The PDK used here is ASAP7 with modified .lib files: the timing, capacitance and power values were changed, while the .lef, .gds and wire RC files are unchanged. All results below are for the modified .lib, and differ from what the original PDK gives.

File: config.mk
export PLATFORM = asap7
export DESIGN_NAME = ascii_char_fifo
export DESIGN_NICKNAME = d
export VERILOG_FILES = /design/src/rtl/ascii_char_fifo.sv
export SDC_FILE = /design/constraint.sdc
export NUM_CORES = 1
export LEC_CHECK = 0
export BC_NLDM_LIB_FILES = /design/modified/asap7sc7p5t_AO_RVT_FF_nldm_211120.lib /design/modified/asap7sc7p5t_INVBUF_RVT_FF_nldm_220122.lib /design/modified/asap7sc7p5t_OA_RVT_FF_nldm_211120.lib /design/modified/asap7sc7p5t_SIMPLE_RVT_FF_nldm_211120.lib /design/modified/asap7sc7p5t_SEQ_RVT_FF_nldm_220123.lib
export BUFFER_PORTS_ARGS = -buffer_cell BUFx2_ASAP7_75t_R
export CAP_MARGIN = 20
export CORE_MARGIN = 1
export CORE_UTILIZATION = 53
export CORNER = BC
export CTS_CLUSTER_SIZE = 14
export DETAILED_ROUTE_END_ITERATION = 6
export PLACE_DENSITY_LB_ADDON = 0.08
export SETUP_SLACK_MARGIN = 15.0
export SLEW_MARGIN = 40
export SYNTH_ARGS = -nofsm -noshare
export SYNTH_HDL_FRONTEND = slang
export SYNTH_SLANG_ARGS = --single-unit
File: constraint.sdc
# times in ps, capacitances in fF
create_clock -name clk -period 790 [get_ports clk]
set_input_delay 118.5 -clock clk [delete_from_list [all_inputs] [get_ports clk]]
set_output_delay 118.5 -clock clk [all_outputs]
set_load 3 [all_outputs]
File: src/rtl/ascii_char_fifo.sv
// Byte-wide valid/ready FIFO with first-word fall-through and a saturating lowercase counter.
// Optional build macro NONPRINT_DROP_EN: accepts but discards non-printable bytes other than LF.
module ascii_char_fifo #(
  parameter int unsigned DEPTH  = 8,
  parameter int unsigned ADDR_W = 3,
  parameter int unsigned CNT_W  = 16
) (
  input  logic              clk,
  input  logic              rst_n,
  input  logic              in_valid,
  output logic              in_ready,
  input  logic [7:0]        in_data,
  output logic              out_valid,
  input  logic              out_ready,
  output logic [7:0]        out_data,
  output logic [ADDR_W:0]   level,
  output logic [CNT_W-1:0]  lc_count
);

  localparam logic [ADDR_W:0]  FullLevel = (ADDR_W + 1)'(DEPTH);
  localparam logic [CNT_W-1:0] CntMax    = '1;

  logic [7:0]        mem_q [DEPTH];
  logic [ADDR_W-1:0] wr_ptr_q, wr_ptr_d;
  logic [ADDR_W-1:0] rd_ptr_q, rd_ptr_d;
  logic [ADDR_W:0]   level_q, level_d;
  logic [CNT_W-1:0]  lc_count_q, lc_count_d;

  logic push, pop, keep, store, is_lower;

  assign in_ready  = (level_q != FullLevel);
  assign out_valid = (level_q != '0);
  assign out_data  = mem_q[rd_ptr_q];
  assign level     = level_q;
  assign lc_count  = lc_count_q;

  assign push     = in_valid & in_ready;
  assign pop      = out_valid & out_ready;
  assign is_lower = (in_data >= 8'h61) && (in_data <= 8'h7A);

`ifdef NONPRINT_DROP_EN
  // Dropped bytes still complete the handshake; they just never reach storage.
  assign keep = ((in_data >= 8'h20) && (in_data <= 8'h7E)) || (in_data == 8'h0A);
`else
  assign keep = 1'b1;
`endif

  assign store = push & keep;

  always_comb begin
    wr_ptr_d   = wr_ptr_q + ADDR_W'(store);
    rd_ptr_d   = rd_ptr_q + ADDR_W'(pop);
    level_d    = level_q + (ADDR_W + 1)'(store) - (ADDR_W + 1)'(pop);
    lc_count_d = lc_count_q;
    if (push && is_lower && (lc_count_q != CntMax)) begin
      lc_count_d = lc_count_q + CNT_W'(1);
    end
  end

  always_ff @(posedge clk or negedge rst_n) begin
    if (!rst_n) begin
      wr_ptr_q   <= '0;
      rd_ptr_q   <= '0;
      level_q    <= '0;
      lc_count_q <= '0;
    end else begin
      wr_ptr_q   <= wr_ptr_d;
      rd_ptr_q   <= rd_ptr_d;
      level_q    <= level_d;
      lc_count_q <= lc_count_d;
    end
  end

  // Storage is deliberately not reset; level gates every read.
  always_ff @(posedge clk) begin
    if (store) begin
      mem_q[wr_ptr_q] <= in_data;
    end
  end

endmodule

File: asap7_excerpts/config.mk
# Excerpt of asap7/config.mk
# The design's config.mk overrides what is set with ?=.
export DONT_USE_CELLS          = *x1p*_ASAP7* *xp*_ASAP7*
export DONT_USE_CELLS          += SDF* ICG*
export IO_PLACER_H             ?= M4
export IO_PLACER_V             ?= M5
export PLACE_DENSITY ?= 0.60
export MIN_ROUTING_LAYER       ?= M2
export MIN_CLK_ROUTING_LAYER   ?= M4
export MAX_ROUTING_LAYER       ?= M7
File: asap7_excerpts/tech.lef
# Excerpt of asap7/lef/asap7_tech_1x_201209.lef
LAYER M1
  TYPE ROUTING ;
  DIRECTION VERTICAL ;
  PITCH 0.036 ;
  WIDTH 0.018 ;
END M1
LAYER M2
  TYPE ROUTING ;
  DIRECTION HORIZONTAL ;
  WIDTH 0.018 ;
  PITCH 0.045 0.036 ;
END M2
LAYER M3
  TYPE ROUTING ;
  DIRECTION VERTICAL ;
  PITCH 0.036 ;
  WIDTH 0.018 ;
END M3
LAYER M4
  TYPE ROUTING ;
  DIRECTION HORIZONTAL ;
  PITCH 0.048 ;
  WIDTH 0.024 ;
END M4
LAYER M5
  TYPE ROUTING ;
  DIRECTION VERTICAL ;
  PITCH 0.048 ;
  WIDTH 0.024 ;
END M5
LAYER M6
  TYPE ROUTING ;
  DIRECTION HORIZONTAL ;
  PITCH 0.064 ;
  WIDTH 0.032 ;
END M6
LAYER M7
  TYPE ROUTING ;
  DIRECTION VERTICAL ;
  PITCH 0.064 ;
  WIDTH 0.032 ;
  TYPE ROUTING ;
  DIRECTION VERTICAL ;
END M7
# Excerpt of asap7/lef/asap7sc7p5t_28_R_1x_220121a.lef
SITE asap7sc7p5t
  CLASS CORE ;
  SIZE 0.054 BY 0.270 ;
END asap7sc7p5t
File: asap7_excerpts/setRC.tcl
# Excerpt of asap7/setRC.tcl
# Resistance in kohm and capacitance in fF, per um of wire. Final timing uses extracted values instead.
set_layer_rc -layer M2 -resistance 4.62311E-02 -capacitance 1.84542E-01
set_layer_rc -layer M3 -resistance 3.63251E-02 -capacitance 1.53955E-01
set_layer_rc -layer M4 -resistance 2.03083E-02 -capacitance 1.89434E-01
set_layer_rc -layer M5 -resistance 1.93005E-02 -capacitance 1.71593E-01
set_layer_rc -layer M6 -resistance 1.18619E-02 -capacitance 1.76146E-01
set_layer_rc -layer M7 -resistance 1.25311E-02 -capacitance 1.47030E-01
set_wire_rc -signal -resistance 3.23151E-02 -capacitance 1.73323E-01
set_wire_rc -clock -resistance 5.13971E-02 -capacitance 1.44549E-01
File: asap7_excerpts/modified/cells.lib
/* modified .lib (not the original values) */
/* An excerpt, not the whole library; the values are the modified ones that the flow read. It holds,
   for a selection of cell families, the type with the most total area after synthesis (run 1). It
   also covers part of the worst setup path after synthesis (run 1). Delay tables are given for some
   arcs of that path, cut to the rows and columns near its slews and loads. The other tables are
   samples, cut to their first index points. Units and nominal conditions, the same in each file,
   are given once. Everything else is left out. */
/* /design/modified/asap7sc7p5t_AO_RVT_FF_nldm_211120.lib (modified) */
library (asap7sc7p5t_AO_RVT_FF_nldm_211120) {
  delay_model : table_lookup;
  capacitive_load_unit (1,ff);
  leakage_power_unit : "1pW";
  time_unit : "1ps";
  voltage_unit : "1V";
  nom_voltage : 0.77;
  lu_table_template (delay_template_7x7_x1) {
    variable_1 : input_net_transition;
    variable_2 : total_output_net_capacitance;
  }
  power_lut_template (power_template_7x7_x1) {
    variable_1 : input_transition_time;
    variable_2 : total_output_net_capacitance;
  }
  cell (AO21x1_ASAP7_75t_R) {
    area : 0.08748;
    leakage_power () {
      value : 41.0076;
    }
    pin (Y) {
      direction : output;
      function : "(A1 * A2) + (B)";
      timing () {
        related_pin : "A1";
        timing_sense : positive_unate;
        timing_type : combinational;
        cell_rise (delay_template_7x7_x1) {
          index_1 ("5, 10, 20");
          index_2 ("0.72, 1.44");
          values ( \
            "15.751, 18.6568", \
            "16.8726, 19.783", \
            "18.7295, 21.6932" \
          );
        }
      }
      internal_power () {
        related_pin : "B";
        when : "(!A1 * !A2)";
        rise_power (power_template_7x7_x1) {
          index_1 ("5, 10");
          index_2 ("0.72, 1.44");
          values ( \
            "0.140756, 0.147378", \
            "0.133998, 0.139447" \
          );
        }
      }
    }
    pin (A1) {
      direction : input;
      capacitance : 0.582808;
    }
    pin (A2) {
      direction : input;
      capacitance : 0.596123;
    }
    pin (B) {
      direction : input;
      capacitance : 0.596395;
    }
  }
}
/* /design/modified/asap7sc7p5t_INVBUF_RVT_FF_nldm_220122.lib (modified) */
library (asap7sc7p5t_INVBUF_RVT_FF_nldm_211120) {
  lu_table_template (delay_template_7x7_x1) {
    variable_1 : input_net_transition;
    variable_2 : total_output_net_capacitance;
  }
  cell (BUFx2_ASAP7_75t_R) {
    area : 0.0729;
    leakage_power () {
      value : 40.8799;
    }
    pin (Y) {
      direction : output;
      function : "A";
      timing () {
        related_pin : "A";
        timing_sense : positive_unate;
        timing_type : combinational;
        cell_fall (delay_template_7x7_x1) {
          index_1 ("5, 10, 20");
          index_2 ("2.88, 5.76");
          values ( \
            "18.1024, 22.5284", \
            "20.0043, 24.3963", \
            "23.6401, 28.0352" \
          );
        }
      }
    }
    pin (A) {
      direction : input;
      capacitance : 0.513567;
    }
  }
  cell (INVx1_ASAP7_75t_R) {
    area : 0.04374;
    leakage_power () {
      value : 14.6773;
    }
    pin (Y) {
      direction : output;
      function : "!A";
      timing () {
        related_pin : "A";
        timing_sense : negative_unate;
        timing_type : combinational;
        cell_rise (delay_template_7x7_x1) {
          index_1 ("10, 20, 40");
          index_2 ("2.88, 5.76");
          values ( \
            "21.0223, 33.7136", \
            "26.8441, 39.5421", \
            "35.806, 51.1164" \
          );
        }
      }
    }
    pin (A) {
      direction : input;
      capacitance : 0.854645;
    }
  }
}
/* /design/modified/asap7sc7p5t_OA_RVT_FF_nldm_211120.lib (modified) */
library (asap7sc7p5t_OA_RVT_FF_nldm_211120) {
  lu_table_template (delay_template_7x7_x1) {
    variable_1 : input_net_transition;
    variable_2 : total_output_net_capacitance;
  }
  cell (OA211x2_ASAP7_75t_R) {
    area : 0.11664;
    leakage_power () {
      value : 70.3168;
    }
    pin (Y) {
      direction : output;
      function : "(A1 * B * C) + (A2 * B * C)";
      timing () {
        related_pin : "A1";
        timing_sense : positive_unate;
        timing_type : combinational;
        cell_rise (delay_template_7x7_x1) {
          index_1 ("5, 10, 20");
          index_2 ("1.44, 2.88");
          values ( \
            "22.4564, 25.8025", \
            "24.1033, 27.3383", \
            "27.274, 30.5876" \
          );
        }
      }
    }
    pin (A1) {
      direction : input;
      capacitance : 0.573636;
    }
    pin (A2) {
      direction : input;
      capacitance : 0.604644;
    }
    pin (B) {
      direction : input;
      capacitance : 0.463238;
    }
    pin (C) {
      direction : input;
      capacitance : 0.474097;
    }
  }
}
/* /design/modified/asap7sc7p5t_SIMPLE_RVT_FF_nldm_211120.lib (modified) */
library (asap7sc7p5t_SIMPLE_RVT_FF_nldm_250407) {
  lu_table_template (delay_template_7x7) {
    variable_1 : input_net_transition;
    variable_2 : total_output_net_capacitance;
  }
  power_lut_template (power_template_7x7) {
    variable_1 : input_transition_time;
    variable_2 : total_output_net_capacitance;
  }
  cell (AND3x1_ASAP7_75t_R) {
    area : 0.08748;
    cell_leakage_power : 27.7274;
    leakage_power () {
      value : 27.7274;
    }
    pin (Y) {
      direction : output;
      function : "(A * B * C)";
    }
    pin (A) {
      direction : input;
      capacitance : 0.777453;
    }
    pin (B) {
      direction : input;
      capacitance : 0.728812;
    }
    pin (C) {
      direction : input;
      capacitance : 0.768046;
    }
  }
  cell (AND4x1_ASAP7_75t_R) {
    area : 0.10206;
    pin (Y) {
      direction : output;
      function : "(A * B * C * D)";
      timing () {
        related_pin : "D";
        timing_sense : positive_unate;
        timing_type : combinational;
        cell_rise (delay_template_7x7) {
          index_1 ("10, 20");
          index_2 ("0.72, 1.44, 2.88, 5.76");
          values ( \
            "35.8629, 40.5356, 48.37, 61.9752", \
            "37.5479, 42.22, 50.0483, 63.6597" \
          );
        }
      }
    }
    pin (A) {
      direction : input;
      capacitance : 0.782532;
    }
    pin (B) {
      direction : input;
      capacitance : 0.730492;
    }
    pin (C) {
      direction : input;
      capacitance : 0.728412;
    }
    pin (D) {
      direction : input;
      capacitance : 0.749767;
    }
  }
  cell (FAx1_ASAP7_75t_R) {
    area : 0.20412;
    cell_leakage_power : 103.255;
    leakage_power () {
      value : 103.255;
    }
    pin (CON) {
      direction : output;
      function : "(!A * !B) + (!A * !CI) + (!B * !CI)";
      timing () {
        related_pin : "A";
        timing_sense : negative_unate;
        timing_type : combinational;
        cell_rise (delay_template_7x7) {
          index_1 ("5, 10, 20");
          index_2 ("0.72, 1.44");
          values ( \
            "14.1866, 18.0043", \
            "15.5544, 19.3849", \
            "18.0566, 21.8869" \
          );
        }
      }
    }
    pin (SN) {
      direction : output;
      function : "(A * B * !CI) + (A * !B * CI) + (!A * B * CI) + (!A * !B * !CI)";
    }
    pin (A) {
      direction : input;
      capacitance : 2.53367;
    }
    pin (B) {
      direction : input;
      capacitance : 2.78006;
    }
    pin (CI) {
      direction : input;
      capacitance : 2.0476;
    }
  }
  cell (NAND2x1_ASAP7_75t_R) {
    area : 0.08748;
    cell_leakage_power : 40.8928;
    leakage_power () {
      value : 40.8928;
    }
    pin (Y) {
      direction : output;
      function : "(!A) + (!B)";
      timing () {
        related_pin : "A";
        timing_sense : negative_unate;
        timing_type : combinational;
        cell_fall (delay_template_7x7) {
          index_1 ("20, 40");
          index_2 ("2.88, 5.76, 11.52, 23.04");
          values ( \
            "11.5227, 16.9219, 27.2826, 47.8947", \
            "13.7792, 19.9427, 30.8284, 51.4974" \
          );
        }
      }
    }
    pin (A) {
      direction : input;
      capacitance : 1.06819;
    }
    pin (B) {
      direction : input;
      capacitance : 1.06974;
    }
  }
  cell (NOR2x1_ASAP7_75t_R) {
    area : 0.08748;
    cell_leakage_power : 18.3492;
    leakage_power () {
      value : 18.3492;
    }
    pin (Y) {
      direction : output;
      function : "(!A * !B)";
      timing () {
        related_pin : "A";
        timing_sense : negative_unate;
        timing_type : combinational;
        cell_rise (delay_template_7x7) {
          index_1 ("5, 10, 20");
          index_2 ("0.72, 1.44, 2.88");
          values ( \
            "9.88478, 12.6369, 18.0196", \
            "11.6603, 14.5002, 19.9099", \
            "13.9477, 17.3337, 23.3447" \
          );
        }
      }
      internal_power () {
        related_pin : "B";
        rise_power (power_template_7x7) {
          index_1 ("5, 10, 20");
          index_2 ("0.72, 1.44, 2.88");
          values ( \
            "0.477877, 0.488921, 0.497803", \
            "0.465598, 0.474757, 0.486827", \
            "0.463429, 0.468076, 0.475773" \
          );
        }
      }
    }
    pin (A) {
      direction : input;
      capacitance : 1.27464;
    }
    pin (B) {
      direction : input;
      capacitance : 1.2919;
    }
  }
  cell (OR3x1_ASAP7_75t_R) {
    area : 0.08748;
    cell_leakage_power : 46.5963;
    leakage_power () {
      value : 46.5963;
    }
    pin (Y) {
      direction : output;
      function : "(A) + (B) + (C)";
    }
    pin (A) {
      direction : input;
      capacitance : 0.751749;
    }
    pin (B) {
      direction : input;
      capacitance : 0.705165;
    }
    pin (C) {
      direction : input;
      capacitance : 0.743208;
    }
  }
  cell (OR4x1_ASAP7_75t_R) {
    area : 0.10206;
    pin (Y) {
      direction : output;
      function : "(A) + (B) + (C) + (D)";
      timing () {
        related_pin : "C";
        timing_sense : positive_unate;
        timing_type : combinational;
        cell_fall (delay_template_7x7) {
          index_1 ("20, 40, 80, 160");
          index_2 ("0.72, 1.44, 2.88");
          values ( \
            "29.8851, 32.9799, 38.0667", \
            "33.0983, 36.31, 41.4606", \
            "38.1154, 41.4105, 46.7279", \
            "46.9457, 50.4433, 55.982" \
          );
        }
      }
    }
    pin (A) {
      direction : input;
      capacitance : 0.755469;
    }
    pin (B) {
      direction : input;
      capacitance : 0.705692;
    }
    pin (C) {
      direction : input;
      capacitance : 0.704184;
    }
    pin (D) {
      direction : input;
      capacitance : 0.725009;
    }
  }
  cell (TIEHIx1_ASAP7_75t_R) {
    area : 0.04374;
    cell_leakage_power : 0.518908;
    leakage_power () {
      value : 0.518908;
    }
    pin (H) {
      direction : output;
      function : "1";
    }
  }
  cell (XNOR2x2_ASAP7_75t_R) {
    area : 0.16038;
    cell_leakage_power : 57.1151;
    leakage_power () {
      value : 57.1151;
    }
    pin (Y) {
      direction : output;
      function : "(A * B) + (!A * !B)";
      timing () {
        related_pin : "B";
        timing_sense : non_unate;
        timing_type : combinational;
        cell_rise (delay_template_7x7) {
          index_1 ("10, 20");
          index_2 ("1.44, 2.88");
          values ( \
            "26.75, 29.5373", \
            "29.9902, 32.7758" \
          );
        }
      }
    }
    pin (A) {
      direction : input;
      capacitance : 1.40691;
    }
    pin (B) {
      direction : input;
      capacitance : 1.31864;
    }
  }
}
/* /design/modified/asap7sc7p5t_SEQ_RVT_FF_nldm_220123.lib (modified) */
library (asap7sc7p5t_SEQ_RVT_FF_nldm_220123) {
  lu_table_template (delay_template_7x7) {
    variable_1 : input_net_transition;
    variable_2 : total_output_net_capacitance;
  }
  power_lut_template (passive_power_template_7x1) {
    variable_1 : input_transition_time;
  }
  cell (DFFHQNx1_ASAP7_75t_R) {
    area : 0.2916;
    leakage_power () {
      value : 100.968;
    }
    pin (QN) {
      direction : output;
      function : "IQN";
      timing () {
        related_pin : "CLK";
        timing_sense : non_unate;
        timing_type : rising_edge;
        cell_rise (delay_template_7x7) {
          index_1 ("5, 10");
          index_2 ("0.72, 1.44");
          values ( \
            "53.3327, 58.5962", \
            "55.8179, 61.0185" \
          );
        }
      }
    }
    pin (CLK) {
      direction : input;
      capacitance : 0.673393;
      internal_power () {
        when : "(!D * !QN)";
        fall_power (passive_power_template_7x1) {
          index_1 ("5, 10, 20");
          values ( \
            "0.956219, 0.9485, 0.941631" \
          );
        }
      }
    }
    pin (D) {
      direction : input;
      capacitance : 0.801542;
    }
    ff (IQN,IQNN) {
      clocked_on : "CLK";
      next_state : "!D";
    }
  }
}
The following results are with the modified .lib, not the original.
==> Word level (Yosys, flattened, before mapping) <==
Memory sizes are Yosys's and may differ from the RTL's.
Index checks and enable logic that the tools add are counted.
{ "classes": {"addsub": 5, "n_lt_le_gt_ge": 2, "eq_ne": 2, "n_mux": 2, "n_bitwise": 2, "reduce_logical": 4} }
{ "ops": {"columns": ["cell", "count"], "rows": [
  ["$add 16x1->16 const B", 1],
  ["$ne 16x16->1 const B", 1],
  ["$ge 8x7->1 const B", 1],
  ["$le 8x7->1 const B", 1],
  ["$add 3x1->3", 2],
  ["$add 4x1->4", 1],
  ["$ne 4x4->1 const B", 1],
  ["$reduce_bool 4->1", 1],
  ["$sub 4x1->4", 1],
  ["$logic_and 1x1->1", 3],
  ["$and 1x1->1", 2],
  ["$mux 1", 2]
]} }
{ "totals": {"register_bits": 26, "ramBits": 64, "out_inout_bits": 30, "wordCells": 22, "mem_count": 1} }
{ "mem_list": {"columns": ["memory", "depth", "word_bits", "rd", "rd_ports_with_merged_regs", "write_ports", "line", "rtl"], "rows": [
  ["mem_q", 8, 8, 1, 0, 1, "23", "logic [7:0] mem_q [DEPTH];"]
]} }

==> Depth between registers and ports, before layout <==
Gate-level depths: netlist (run 1).
{ "logic_depth": {"word_depth": 4, "depth_mapped": 9, "depth_no_buf": 8} }

==> Worst setup path after synthesis (run 1) <==
Ideal clock, no wire load.
{ "synth_path": {"path_kind": "input to register", "startpoint": "input port in_data[7]", "endpoint": "register lc_count_q[9] (netlist: lc_count[9])", "setup_ps": 23.6, "arrival_time_ps": 337.3, "t_required_ps": 766.4, "slack_ps": 429.1, "path_stages": 7, "cell_sequence": "BUFx2 > INVx1 > AND3x1 > AND4x1 > NAND2x1 > OR4x1 > XNOR2x2"} }
{ "synth_via": {"elab_chain_len": 4, "word_cells_on_any_way": 5, "classes_between": "2 x order compare; 3 x reduce/logical"} }
{ "synth_rtl": {"columns": ["item", "line", "rtl"], "rows": [
  ["from (decl)", "12", "input logic [7:0] in_data,"],
  ["$ge 8x7->1 or $le 8x7->1 (tied branches)", "39", "assign is_lower = (in_data >= 8'h61) && (in_data <= 8'h7A);"],
  ["$logic_and 1x1->1 *", "39", null],
  ["$logic_and 1x1->1 * (2 in a row)", "55", "if (push && is_lower && (lc_count_q != CntMax)) begin"],
  ["to (signal assigned)", "70", "lc_count_q <= lc_count_d;"],
  ["to (decl)", "27", "logic [CNT_W-1:0] lc_count_q, lc_count_d;"]
]} }
Every way passes the cells marked *; elsewhere a longest branch is shown, timed or not.
A chain may end at the register's enable or synchronous reset.

==> Worst setup path after layout (run 1) <==
{ "layout_path": {"startpoint": "register rd_ptr_q[0]", "endpoint": "output port out_data[1]"} }
{ "layout_via": {"elab_chain_len": 1} }
{ "layout_rtl": {"columns": ["item", "line", "rtl"], "rows": [
  ["from (decl)", "25", "logic [ADDR_W-1:0] rd_ptr_q, rd_ptr_d;"],
  ["from (signal assigned)", "68", "rd_ptr_q <= rd_ptr_d;"],
  ["$mem_v2 8x8", null, null],
  ["to (decl)", "15", "output logic [7:0] out_data,"]
]} }
No other way between the ends.

==> Cells and area after synthesis (run 1), for the excerpt's cell types <==
{ "synth_cells_by_type": {"columns": ["lib_cell", "count", "area_um2"], "rows": [
  ["DFFHQNx1", 64, 18.662],
  ["AO21x1", 60, 5.249],
  ["NOR2x1", 55, 4.811],
  ["NAND2x1", 45, 3.937],
  ["XNOR2x2", 18, 2.887],
  ["OA211x2", 24, 2.799],
  ["BUFx2", 35, 2.552],
  ["INVx1", 54, 2.362],
  ["OR3x1", 18, 1.575],
  ["OR4x1", 9, 0.919],
  ["AND3x1", 9, 0.787],
  ["AND4x1", 5, 0.510],
  ["FAx1", 1, 0.204],
  ["TIEHIx1", 1, 0.044],
  ["types not in the excerpt (13)", 97, 17.321],
  ["total", 495, 64.619]
]} }

==> Slew, load and delay along the worst setup path after synthesis (run 1) <==
Ideal clock, no wire load.
{ "synth_path_start": {"path_kind": "input to register", "input_arrival_ps": 118.5} }
{ "synth_path_arcs": {"columns": ["lib_cell", "arc", "edge_in_out", "input_transition_ps", "fanout", "output_load_fF", "cell_delay_ps", "out_arrival_ps"], "rows": [
  ["BUFx2", "A -> Y", "fall -> fall", 0.0, 8, 4.96, 19.4, 137.9],
  ["INVx1", "A -> Y", "fall -> rise", 17.8, 3, 3.33, 27.5, 165.5],
  ["AND3x1", "B -> Y", "rise -> rise", 38.9, 1, 0.75, 36.0, 201.5],
  ["AND4x1", "D -> Y", "rise -> rise", 16.1, 3, 2.52, 47.4, 248.9],
  ["NAND2x1", "A -> Y", "rise -> fall", 35.2, 10, 9.41, 26.0, 275.0],
  ["OR4x1", "C -> Y", "fall -> fall", 41.4, 1, 1.19, 35.4, 310.4],
  ["XNOR2x2", "B -> Y", "fall -> rise", 14.3, 1, 0.80, 26.9, 337.3]
]} }
{ "synth_path_end": {"arrival_time_ps": 337.3, "t_required_ps": 766.4, "slack_ps": 429.1} }

The following results are with the modified .lib, not the original.
==> impl_results.md, run 1 <==
- Via count: approximately 4200
- Inst Count DP: roughly 600
- Final WL: 1128 um
- Mapped Avg Cell Area: about 0.13 um2
- Tcrit/Tclk final: 68.04%
- Hold Fails Final Rpt: 0
- CP endpoint kind: output port
- Number of global-route vias before repair: 3693
- Cell Pwr Density: roughly 15000 nW/um2
- Setup TNS: 0 ps
- Clock buffer depth: 2
- Post-synth top flop: DFFHQNx1
- Total Power: approximately 1.0 mW
- Sw Pwr: about 0.36 mW
- Area delta synth->final: 8.325%
- CP Data Required Time: approximately 670 ps
- Slew HR: a little over two fifths
- Core area: ~120 um2
- DRT iter0 DRCs: just under 90
- F_max: ~1.9 GHz
- Final number of setup-violating endpoints: 0
- Filler cells: 650
- MaxCap Viol Count: 0
- First-pass GRT wire length: around 1800 um
- Synth cell count leaders: DFFHQNx1, AO21x1, NOR2x1, INVx1, NAND2x1
- Internal: a little under 0.7 mW
- Top layer in use: M5
- Sw frac: 34.43%
- Gpl congestion: around 0.57
- Dominant cells by area after synthesis: DFFHQNx1, DFFASRHQNx1, AO21x1
- Final core occ: 59.13%
- M3 WL: between 500 and 600 um
- Status: complete, no violations
- Initial core utilization: a little over half
- Antenna cells: 0
- Die H: between 10 and 15 um
- Sequential area share after synthesis: 44.13%
- Clock network power share: between 10% and 20%
- Most frequent cell after synthesis: DFFHQNx1
- Die area: around 170 um2
- DRC: 0
- Worst hold path class: in -> async
- Worst EP arrival: 419 ps
- CP startpoint kind: flip-flop
- Later-pin clock latency in the skew report: between 50 and 60 ps
- Comb pwr share: a little over two fifths
- Nets: about 550
- Setup repair bufs after CTS: 0
- M4 routed WL: 84 um
- RSZ-0062 raised after global routing: no
- Die X-Extent: between 10 and 15 um
- Ports: 42
- Crit-path max FO: 36
- Asr flop ratio synth: 28.89%
- CTS Sinks: 90
- Number of port buffers: a little over 40
- Worst slew pin tran: around 180 ps
- Root buffer cell: BUFx4
- Tot GR Track Use: 8.382%
- Layout cell share with drive strength beyond 1: 27.36%
- Max VDD drop: around 7400 uV
- Final non-filler cell total: slightly above 600
- 1st-pass router iterations: 3
- CTS tree: done
- Synthesized instance count: approximately 500
- M2 WL: roughly 480 um
- Hold WS: about 61 ps
- Minimum clock period: ~540 ps
- Post-DP HPWL: ~790 um
- Clock-pin slew on the worst setup and hold paths: approximately 29 ps
- GRT overflow: 0
- Yosys reg bits: 90
- Cts repair resizes: 0
- Cts bufs inserted: 9
- Cell taking the most area after synthesis: DFFHQNx1
- H-tree Lvls: 3
- Largest net degree at the start of global routing: between 40 and 50
- Mapped Area: 64.62 um2
- Leak Pwr: ~22 nW
- Worst setup path class: reg -> out
- Row count: 40
- Clk_skew: around 4.6 ps
- Synth top area share: 28.88%
- Final Slew Violations: 0
- Wire length per cell: roughly 1.8 um
- Post-route ant nets: 0
- Count of cell types in the netlist: 27
- Via density per instance: about 6.7
- Sequential share of power: between 40 and 50%
- Cts hold-fix bufs: 0
- Warnings, synthesis: 1
power by group through the flow:
stage,registers (mW),logic (mW),clock network (mW)
2_1_floorplan,0.464,0.421,0
3_3_place_gp,0.481,0.455,0
3_5_place_dp,0.481,0.458,0
4_1_cts,0.473,0.459,0.119
5_1_grt,0.478,0.478,0.124
6_report,0.473,0.458,0.119
flip-flops by register name (all words and copies together) (netlist names):
register / flops
wr_ptr_q: 3
lc_count: 16
level: 4
mem_q: 64
rd_ptr_q: 3
placed cells by master, fill, tap and decap left out:
| cell type | instances |
|---|---|
| INVx5 | 1 |
| OR2x2 | 9 |
| OA21x2 | 27 |
| AND4x1 | 4 |
| BUFx5 | 1 |
| OR5x1 | 2 |
| AND4x2 | 1 |
| FAx1 | 1 |
| OR4x1 | 9 |
| INVx4 | 3 |
| OR3x1 | 18 |
| NOR3x1 | 2 |
| TIEHIx1 | 26 |
| NAND3x1 | 2 |
| INVx1 | 54 |
| OAI21x1 | 13 |
| AO21x1 | 60 |
| AND2x2 | 6 |
| DFFHQNx1 | 64 |
| INVx6 | 1 |
| BUFx2 | 41 |
| BUFx3 | 2 |
| OA211x2 | 24 |
| INVx3 | 1 |
| XNOR2x2 | 18 |
| INVx2 | 1 |
| DFFASRHQNx1 | 26 |
| NOR2x1 | 55 |
| AND3x2 | 1 |
| AOI21x1 | 3 |
| BUFx4 | 9 |
| AND3x1 | 9 |
| BUFx4f | 2 |
| NAND2x1 | 45 |
stage by stage:
stage               setup slack, ps  instance area, um2
floorplan                     429.1               65.71
global placement              327.7               68.19
detailed placement            323.6               68.19
CTS                           252.2               69.75
global route                  236.4               70.00
finish                        252.5               70.00
routing by layer:
| metal | track usage [%] | up-vias |
|---|---|---|
| M1 | - | 1663 |
| M2 | 19.57 | 2295 |
| M3 | 16.00 | 162 |
| M4 | 3.476 | 30 |
| M5 | 2.213 | 0 |
| M6 | 0 | 0 |
| M7 | 0 | - |
layout make-up:
class	instances	area (um2)	share of cell area, %
timing repair buffer	45	3.397	4.853
clock inverter	6	0.5249	0.7498
tie	26	1.137	1.625
tap	80	2.333	3.333
inverter	55	2.449	3.499
multi-input combinational	309	30.60	43.72
sequential	90	28.52	40.74
clock buffer	10	1.035	1.479
logic make-up after synthesis:
family | after synthesis | share of synthesized area (%)
xor+xnor | 18 | 4.468
flops | 90 | 44.13
fa+ha+maj | 1 | 0.3159
compound gates | 127 | 19.61
buf+inv | 95 | 8.461
other cells | 1 | 0.06769
simple gates | 163 | 22.95
critical path, cell delays in order, from the launching register on:
cell and delay [ps]:
DFFASRHQNx1 68, BUFx3 47, INVx1 104, OA211x2 74
OR3x1 23, OA21x2 16, BUFx2 20
final timing paths:
kind,to,slack [ps],startpoint,cells after the start
setup / recovery,out_data[1],252,rd_ptr_q[0],6
hold / removal,lc_count[9],61,rst_n,1
setup reg to reg,mem_q[1][1],388,level[0],6
hold reg to reg,mem_q[7][3],65,mem_q[7][3],2
max in group asynchronous,level[3],698,rst_n,1
min in group clk,mem_q[7][3],65,mem_q[7][3],2
Power figures use the tool's default switching activity.
==> run 2, diff against run 1 <==
Clock period 790 ps to 525 ps, I/O delays scaled along.
The following results are with the modified .lib, not the original.
==> run 2 against run 1 <==
Against the previous run:
- clock skew down 0.13 ps
- final cell count up 0.48%
- clock-buffer cell count up 3
- register-to-register slack worse by 260 ps
==> impl_results.md, run 2 (same netlist as run 1, synthesis figures left out) <==
- Final core occ: 59.84% (+0.71 points)
- Layout cell share with drive strength beyond 1: 27.57% (+0.22 points)
- CTS tree: done
- Sequential share of power: 43.8% (-1.2 points)
- MaxCap Viol Count: 0 (unchanged)
- Top reg by flops: mem_q
- M4 routed WL: 89 um (+6.0%)
- Root buffer cell: BUFx4
- Critical path's largest stage delay: 79 ps (-25 ps)
- Area delta synth->final: 9.634%
- Final Slew Violations: 0 (unchanged)
- Cts bufs inserted: 9 (unchanged)
- DRT iter0 DRCs: 135 (+55%)
- Number of port buffers: 41 (unchanged)
- Pre-CTS setup slack: 126.8 ps (-196.8 ps)
- CTS Sinks: 90 (unchanged)
- First-pass GRT wire length: 1849 um (+3.7%)
- Tcrit/Tclk final: between 80% and 90%
- Max VDD drop: 10820 uV (+46%)
- Slew HR: 44.48% (+2.2 points)
- Inst Count DP: 608 (+0.83%)
- Tot GR Track Use: 8.705% (+0.32 points)
- F_max: about 2.4 GHz
- Via density per instance: 6.696 (+0.19%)
- Wire length per cell: 1.851 um (+1.9%)
- DRC: 0 (unchanged)
- Post-route cell area: 70.84 um2 (+1.2%)
- Number of global-route vias before repair: 3768 (+2.0%)
- Most frequent cells in the layout: DFFHQNx1, AO21x1, NOR2x1, INVx1, NAND2x1
- Clock buffer depth: 2 (unchanged)
- Core area: 118.4 um2 (unchanged)
- Sw frac: 33.27% (-1.2 points)
- M3 WL: 546 um (+2.6%)
- Setup repair bufs after CTS: 0 (unchanged)
- Clk_skew: 4.489 ps (-0.1284 ps)
- GRT overflow: 0 (unchanged)
- Minimum clock period: between 400 and 500 ps
- Post-route ant nets: 0 (unchanged)
- H-tree Lvls: 3 (unchanged)
- Worst slew pin tran: 177.7 ps (-7.014 ps)
- Final number of setup-violating endpoints: 0 (unchanged)
- Gpl congestion: 0.5489 (-3.4%)
- Row count: 40 (unchanged)
- Crit-path max FO: 16 (-56%)
- DP Area: 68.80 um2 (+0.90%)
- Clock-pin slew on the worst setup and hold paths: 27 ps (about the same)
- Worst EP arrival: 345 ps (-74 ps)
- CP max stage cell: INVx1
- Die area: 170.1 um2 (unchanged)
- Internal: 1.083 mW (+57%)
- Largest net degree at the start of global routing: 36 (-16%)
- Leak Pwr: 22.73 nW (+2.0%)
- Comb pwr share: 42.8% (-0.9 points)
- Initial core utilization: 54.58% (unchanged)
- Status: complete, no violations
- Setup TNS: 0 ps (unchanged)
- CP Data Required Time: 446 ps (-225 ps)
- 1st-pass router iterations: 3 (unchanged)
- Final WL: 1155 um (+2.4%)
- Cts hold-fix bufs: 0 (unchanged)
- RSZ-0062 raised after global routing: no
- R2R Setup Slk: 133 ps (-255 ps)
- Nets: 552 (+0.55%)
- Hold WS: 22.61 ps (-38.66 ps)
- Sw Pwr: 0.5400 mW (+49%)
- Worst hold path class: in -> async
- Worst setup path class: reg -> out
- CP startpoint kind: flip-flop
- Ports: 42 (unchanged)
- Die H: 13.04 um (unchanged)
- Final Worst Setup Slack: 100.9 ps (-151.6 ps)
- Flip-flop count of the largest register after layout: 64 (unchanged)
- Later-pin clock latency in the skew report: 59 ps (about the same)
- Antenna cells: 0 (unchanged)
- Most common cell after layout, fill and taps aside: DFFHQNx1
- Clock network power share: 13.4% (+2.1 points)
- Post-DP HPWL: 799.8 um (+1.2%)
- Cell Pwr Density: 22910 nW/um2 (+53%)
- Cts repair resizes: 0 (unchanged)
- Via count: 4178 (+0.67%)
- M2 WL: 488 um (+1.2%)
- Hold Fails Final Rpt: 0 (unchanged)
- Total Power: 1.623 mW (+55%)
- Final non-filler cell total: 624 (+0.48%)
- CP endpoint kind: output port
- Die X-Extent: 13.04 um (unchanged)
- CP cell instances: INVx1 > OA211x2 > OR3x1 > OA21x2 > BUFx2
[run 2: area by class of cell]
type,count,area (um2)
Clock inverter,3,0.2479
Fill cell,661,47.55
Timing Repair Buffer,48,3.776
Tap cell,80,2.333
Multi-Input combinational cell,309,30.59
Inverter,55,2.449
Clock buffer,13,1.793
Tie cell,26,1.137
Sequential cell,90,28.52
[run 2: per-layer routing]
metal | part of all wire [%] | GRT usage [%] | up-vias
M7 | 0 | 0 | -
M6 | 0 | 0 | 0
M5 | 2.6 | 2.680 | 0
M4 | 7.7 | 2.929 | 29
M3 | 47 | 16.30 | 192
M2 | 42 | 21.00 | 2288
M1 | - | - | 1669
[run 2: power by group through the flow]
| stage | Sequential, mW | Combinational, mW | Clock, mW |
|---|---|---|---|
| after floorplan | 0.698 | 0.633 | 0 |
| after global placement | 0.725 | 0.685 | 0 |
| after detailed placement | 0.726 | 0.696 | 0 |
| after CTS | 0.712 | 0.699 | 0.217 |
| after global routing | 0.720 | 0.727 | 0.226 |
| final | 0.712 | 0.695 | 0.217 |
[run 2: worst paths after layout]
kind	cells after the start	end	startpoint
worst max-delay path	5	out_data[1]	rd_ptr_q[0]
worst min-delay path	1	lc_count[9]	rst_n
worst max register to register	6	mem_q[5][4]	level[0]
worst min register to register	2	mem_q[7][0]	mem_q[7][0]
max in group asynchronous	1	rd_ptr_q[0]	rst_n
min in group clk	2	mem_q[6][7]	in_data[7]
[run 2: critical path, delay by kind of cell (launching register included)]
family,cells,cell delay [ps]
compound gates,2,89
buf+inv,2,100
flops,1,73
simple gates,1,26
==> run 3, diff against run 2 <==
Settings changed: ABC_AREA set to 1.
Clock period 525 ps to 391 ps, I/O delays scaled along.
The following results are with the modified .lib, not the original.
==> run 3 against run 2 <==
Against the previous run:
- routed wire length is 9.1% higher
- die area is 11% higher
- non-clock buffer count shrank 1
- design area up 12%
- critical path type unchanged
- flip-flop and latch count stayed put
- total power is 30% higher
- critical endpoint is now out_data[6]
- clock power up 40%
- sequential power up 21%
- first-iteration DRC count shrank 67%
==> impl_results.md, run 3 <==
- CTS tree: done
- MaxCap Viol Count: 0 (unchanged)
- Asr flop ratio synth: 28.89% (unchanged)
- Clk_skew: 4.263 ps (-0.2261 ps)
- Clock buffer depth: 2 (unchanged)
- CP endpoint kind: output port
- Later-pin clock latency in the skew report: 59 ps (about the same)
- CP cell instances: INVx1 > BUFx3 > AO21x1 > AOI21x1 > AO21x1 > BUFx2
- Cts hold-fix bufs: 0 (unchanged)
- CTS Sinks: 90 (unchanged)
- Critical path's largest stage delay: 76 ps (-3 ps)
- Via count: 4450 (+6.5%)
- DRC: 0 (unchanged)
- Flip-flop count of the largest register after layout: 64 (unchanged)
- Post-synth top flop: DFFHQNx1
- Clock-pin slew on the worst setup and hold paths: 29 ps (about the same)
- Worst EP arrival: 297 ps (-48 ps)
- Crit-path max FO: 34 (+18)
- Tcrit/Tclk final: between 90% and 100%
- Setup TNS: 0 ps (unchanged)
- Die X-Extent: 13.74 um (+5.4%)
- Comb pwr share: 44.7% (+1.9 points)
- Final Slew Violations: 0 (unchanged)
- Final core occ: 58.40% (-1.4 points)
- Inst Count DP: 674 (+11%)
- Via density per instance: 6.449 (-3.7%)
- Slew HR: 54.81% (+10 points)
- Final number of setup-violating endpoints: 0 (unchanged)
- Most frequent cell after synthesis: NAND2x1
- Dominant cells by area after synthesis: DFFHQNx1, NAND2x1, DFFASRHQNx1
- Mapped Avg Cell Area: 0.1329 um2 (+1.8%)
- Most common cell after layout, fill and taps aside: NAND2x1
- Cell taking the most area after synthesis: DFFHQNx1
- Cts bufs inserted: 9 (unchanged)
- Cell mode on critical path: AO21x1
- Gpl congestion: 0.5399 (-1.6%)
- First-pass GRT wire length: 2079 um (+12%)
- Die H: 13.74 um (+5.4%)
- Top reg by flops: mem_q
- Cts repair resizes: 0 (unchanged)
- Yosys reg bits: 90 (unchanged)
- 1st-pass router iterations: 3 (unchanged)
- RSZ-0062 raised after global routing: no
- Row count: 43 (+7.5%)
- H-tree Lvls: 3 (unchanged)
- Status: complete, no violations
- Cell Pwr Density: 26660 nW/um2 (+16%)
- Number of global-route vias before repair: 4369 (+16%)
- Number of port buffers: 41 (unchanged)
- Max VDD drop: 7695 uV (-29%)
- Largest net degree at the start of global routing: 35 (-2.8%)
- Minimum clock period: about 360 ps
- Root buffer cell: BUFx4
- Worst setup path class: reg -> out
- M3 WL: 657 um (+20%)
- Sw frac: 35.29% (+2.0 points)
- Clock network power share: 14.4% (+1.0 points)
- M4 routed WL: 66 um (-26%)
- Tot GR Track Use: 8.548% (-0.16 points)
- Ports: 42 (unchanged)
- Final non-filler cell total: 690 (+11%)
- CP max stage cell: DFFASRHQNx1
- GRT overflow: 0 (unchanged)
- Nets: 612 (+11%)
- Warnings, synthesis: 1 (unchanged)
- Count of cell types in the netlist: 32 (+19%)
- Mapped Area: 73.08 um2 (+13%)
- Synth top area share: 25.54% (-3.3 points)
- CP Data Required Time: 332 ps (-114 ps)
- Internal: 1.364 mW (+26%)
- Layout cell share with drive strength beyond 1: 24.83% (-2.7 points)
- Area delta synth->final: 8.220%
- Wire length per cell: 1.826 um (-1.3%)
- Setup repair bufs after CTS: 0 (unchanged)
- Initial core utilization: 53.96% (-0.62 points)
- Worst hold path class: in -> async
- Sequential share of power: 40.9% (-2.9 points)
- F_max: 2.811 GHz
- Synth cell count leaders: NAND2x1, AO21x1, DFFHQNx1, INVx1, OA21x2
- Synthesized instance count: 550 (+11%)
- Die area: 188.8 um2 (+11%)
- M2 WL: 499 um (+2.3%)
- Post-route ant nets: 0 (unchanged)
- Final WL: 1260 um (+9.1%)
- Hold Fails Final Rpt: 0 (unchanged)
- Final Worst Setup Slack: 35.25 ps (-65.64 ps)
- Post-DP HPWL: 866.5 um (+8.3%)
- Sw Pwr: 0.7440 mW (+38%)
- CP startpoint kind: flip-flop
- Sequential area share after synthesis: 39.03% (-5.1 points)
- Worst slew pin tran: 144.6 ps (-33.08 ps)
- Leak Pwr: 24.46 nW (+7.6%)
- Most frequent cells in the layout: NAND2x1, AO21x1, DFFHQNx1, INVx1, BUFx2
- DRT iter0 DRCs: 44 (-67%)
- Core area: 135.4 um2 (+14%)
- Antenna cells: 0 (unchanged)
- Pre-CTS setup slack: 68.20 ps (-58.60 ps)
==> run 3: cell count changes after synthesis, moves of 9 or more <==
cell     previous run  this run
BUFx2              35        15
OA211x2            24         0
XOR2x2              0        17
XNOR2x2            18         0
NAND2x1            45       119
OR2x2               9         0
OR3x1              18         1
NOR2x1             55        13
NAND3x1             2        21
AO21x1             60        81
OAI21x1            13        32
==> run 3: area by class of cell <==
class	instances	area, um2
Fill cell	745	56.34
Multi-Input combinational cell	355	37.79
Sequential cell	90	28.52
Timing Repair Buffer	47	3.514
Inverter	70	3.441
Tap cell	86	2.508
Clock buffer	12	1.793
Tie cell	26	1.137
Clock inverter	4	0.3791
==> run 3: metrics by stage <==
stage	hold slack [ps]	power, mW	instance area [um2]
6_report	2.445	2.108	79.08
4_1_cts	2.905	2.117	79.08
3_5_place_dp	61.95	1.824	76.91
3_3_place_gp	61.49	1.818	76.91
5_1_grt	2.253	2.176	79.08
2_1_floorplan	31.94	1.710	74.17
==> run 3: final timing paths <==
kind / startpoint / endpoint / slack [ps] / cells after the start
worst max-delay path: rd_ptr_q[1] / out_data[6] / 35 / 6
worst min-delay path: rst_n / lc_count[10] / 2 / 1
worst max register to register: level[3] / mem_q[4][0] / 71 / 6
worst min register to register: mem_q[4][6] / mem_q[4][6] / 64 / 2
max in group asynchronous: rst_n / lc_count[15] / 361 / 1
min in group clk: in_data[7] / mem_q[4][7] / 17 / 2
==> run 3: worst max-delay path: cells and delay by family (launching register included) <==
kind / cells / cell delay, ps
buffers and inverters: 3 / 79
DFF: 1 / 76
AOI/OAI and AO/OA: 3 / 68
==> run 3: cells by family (layout without fill, tap and decap cells) <==
kind of cell | after synthesis | in the layout | share of synthesized area [%]
buffers and inverters | 104 | 133 | 9.198
DFF | 90 | 90 | 39.03
and+or+nand+nor | 180 | 180 | 26.56
AOI/OAI and AO/OA | 157 | 157 | 21.15
other | 1 | 26 | 0.05986
xor gates and xnor gates | 17 | 17 | 3.731
adders and majority gates | 1 | 1 | 0.2793
==> run 3: per-layer routing <==
layer | vias to the layer above | GRT usage [%] | part of all wire [%]
M6 | 0 | 0 | 0
M4 | 41 | 1.915 | 5.2
M7 | - | 0 | 0
M5 | 0 | 2.911 | 2.9
M1 | 1804 | - | -
M2 | 2454 | 18.55 | 40
M3 | 151 | 18.16 | 52
==> run 3: power by group through the flow <==
stage                     clock network [mW]  logic [mW]  registers (mW)
after floorplan                            0       0.842           0.868
after global placement                     0       0.939           0.879
after detailed placement                   0       0.945           0.880
after CTS                              0.307       0.948           0.862
after global routing                   0.316       0.989           0.871
final                                  0.304       0.942           0.862
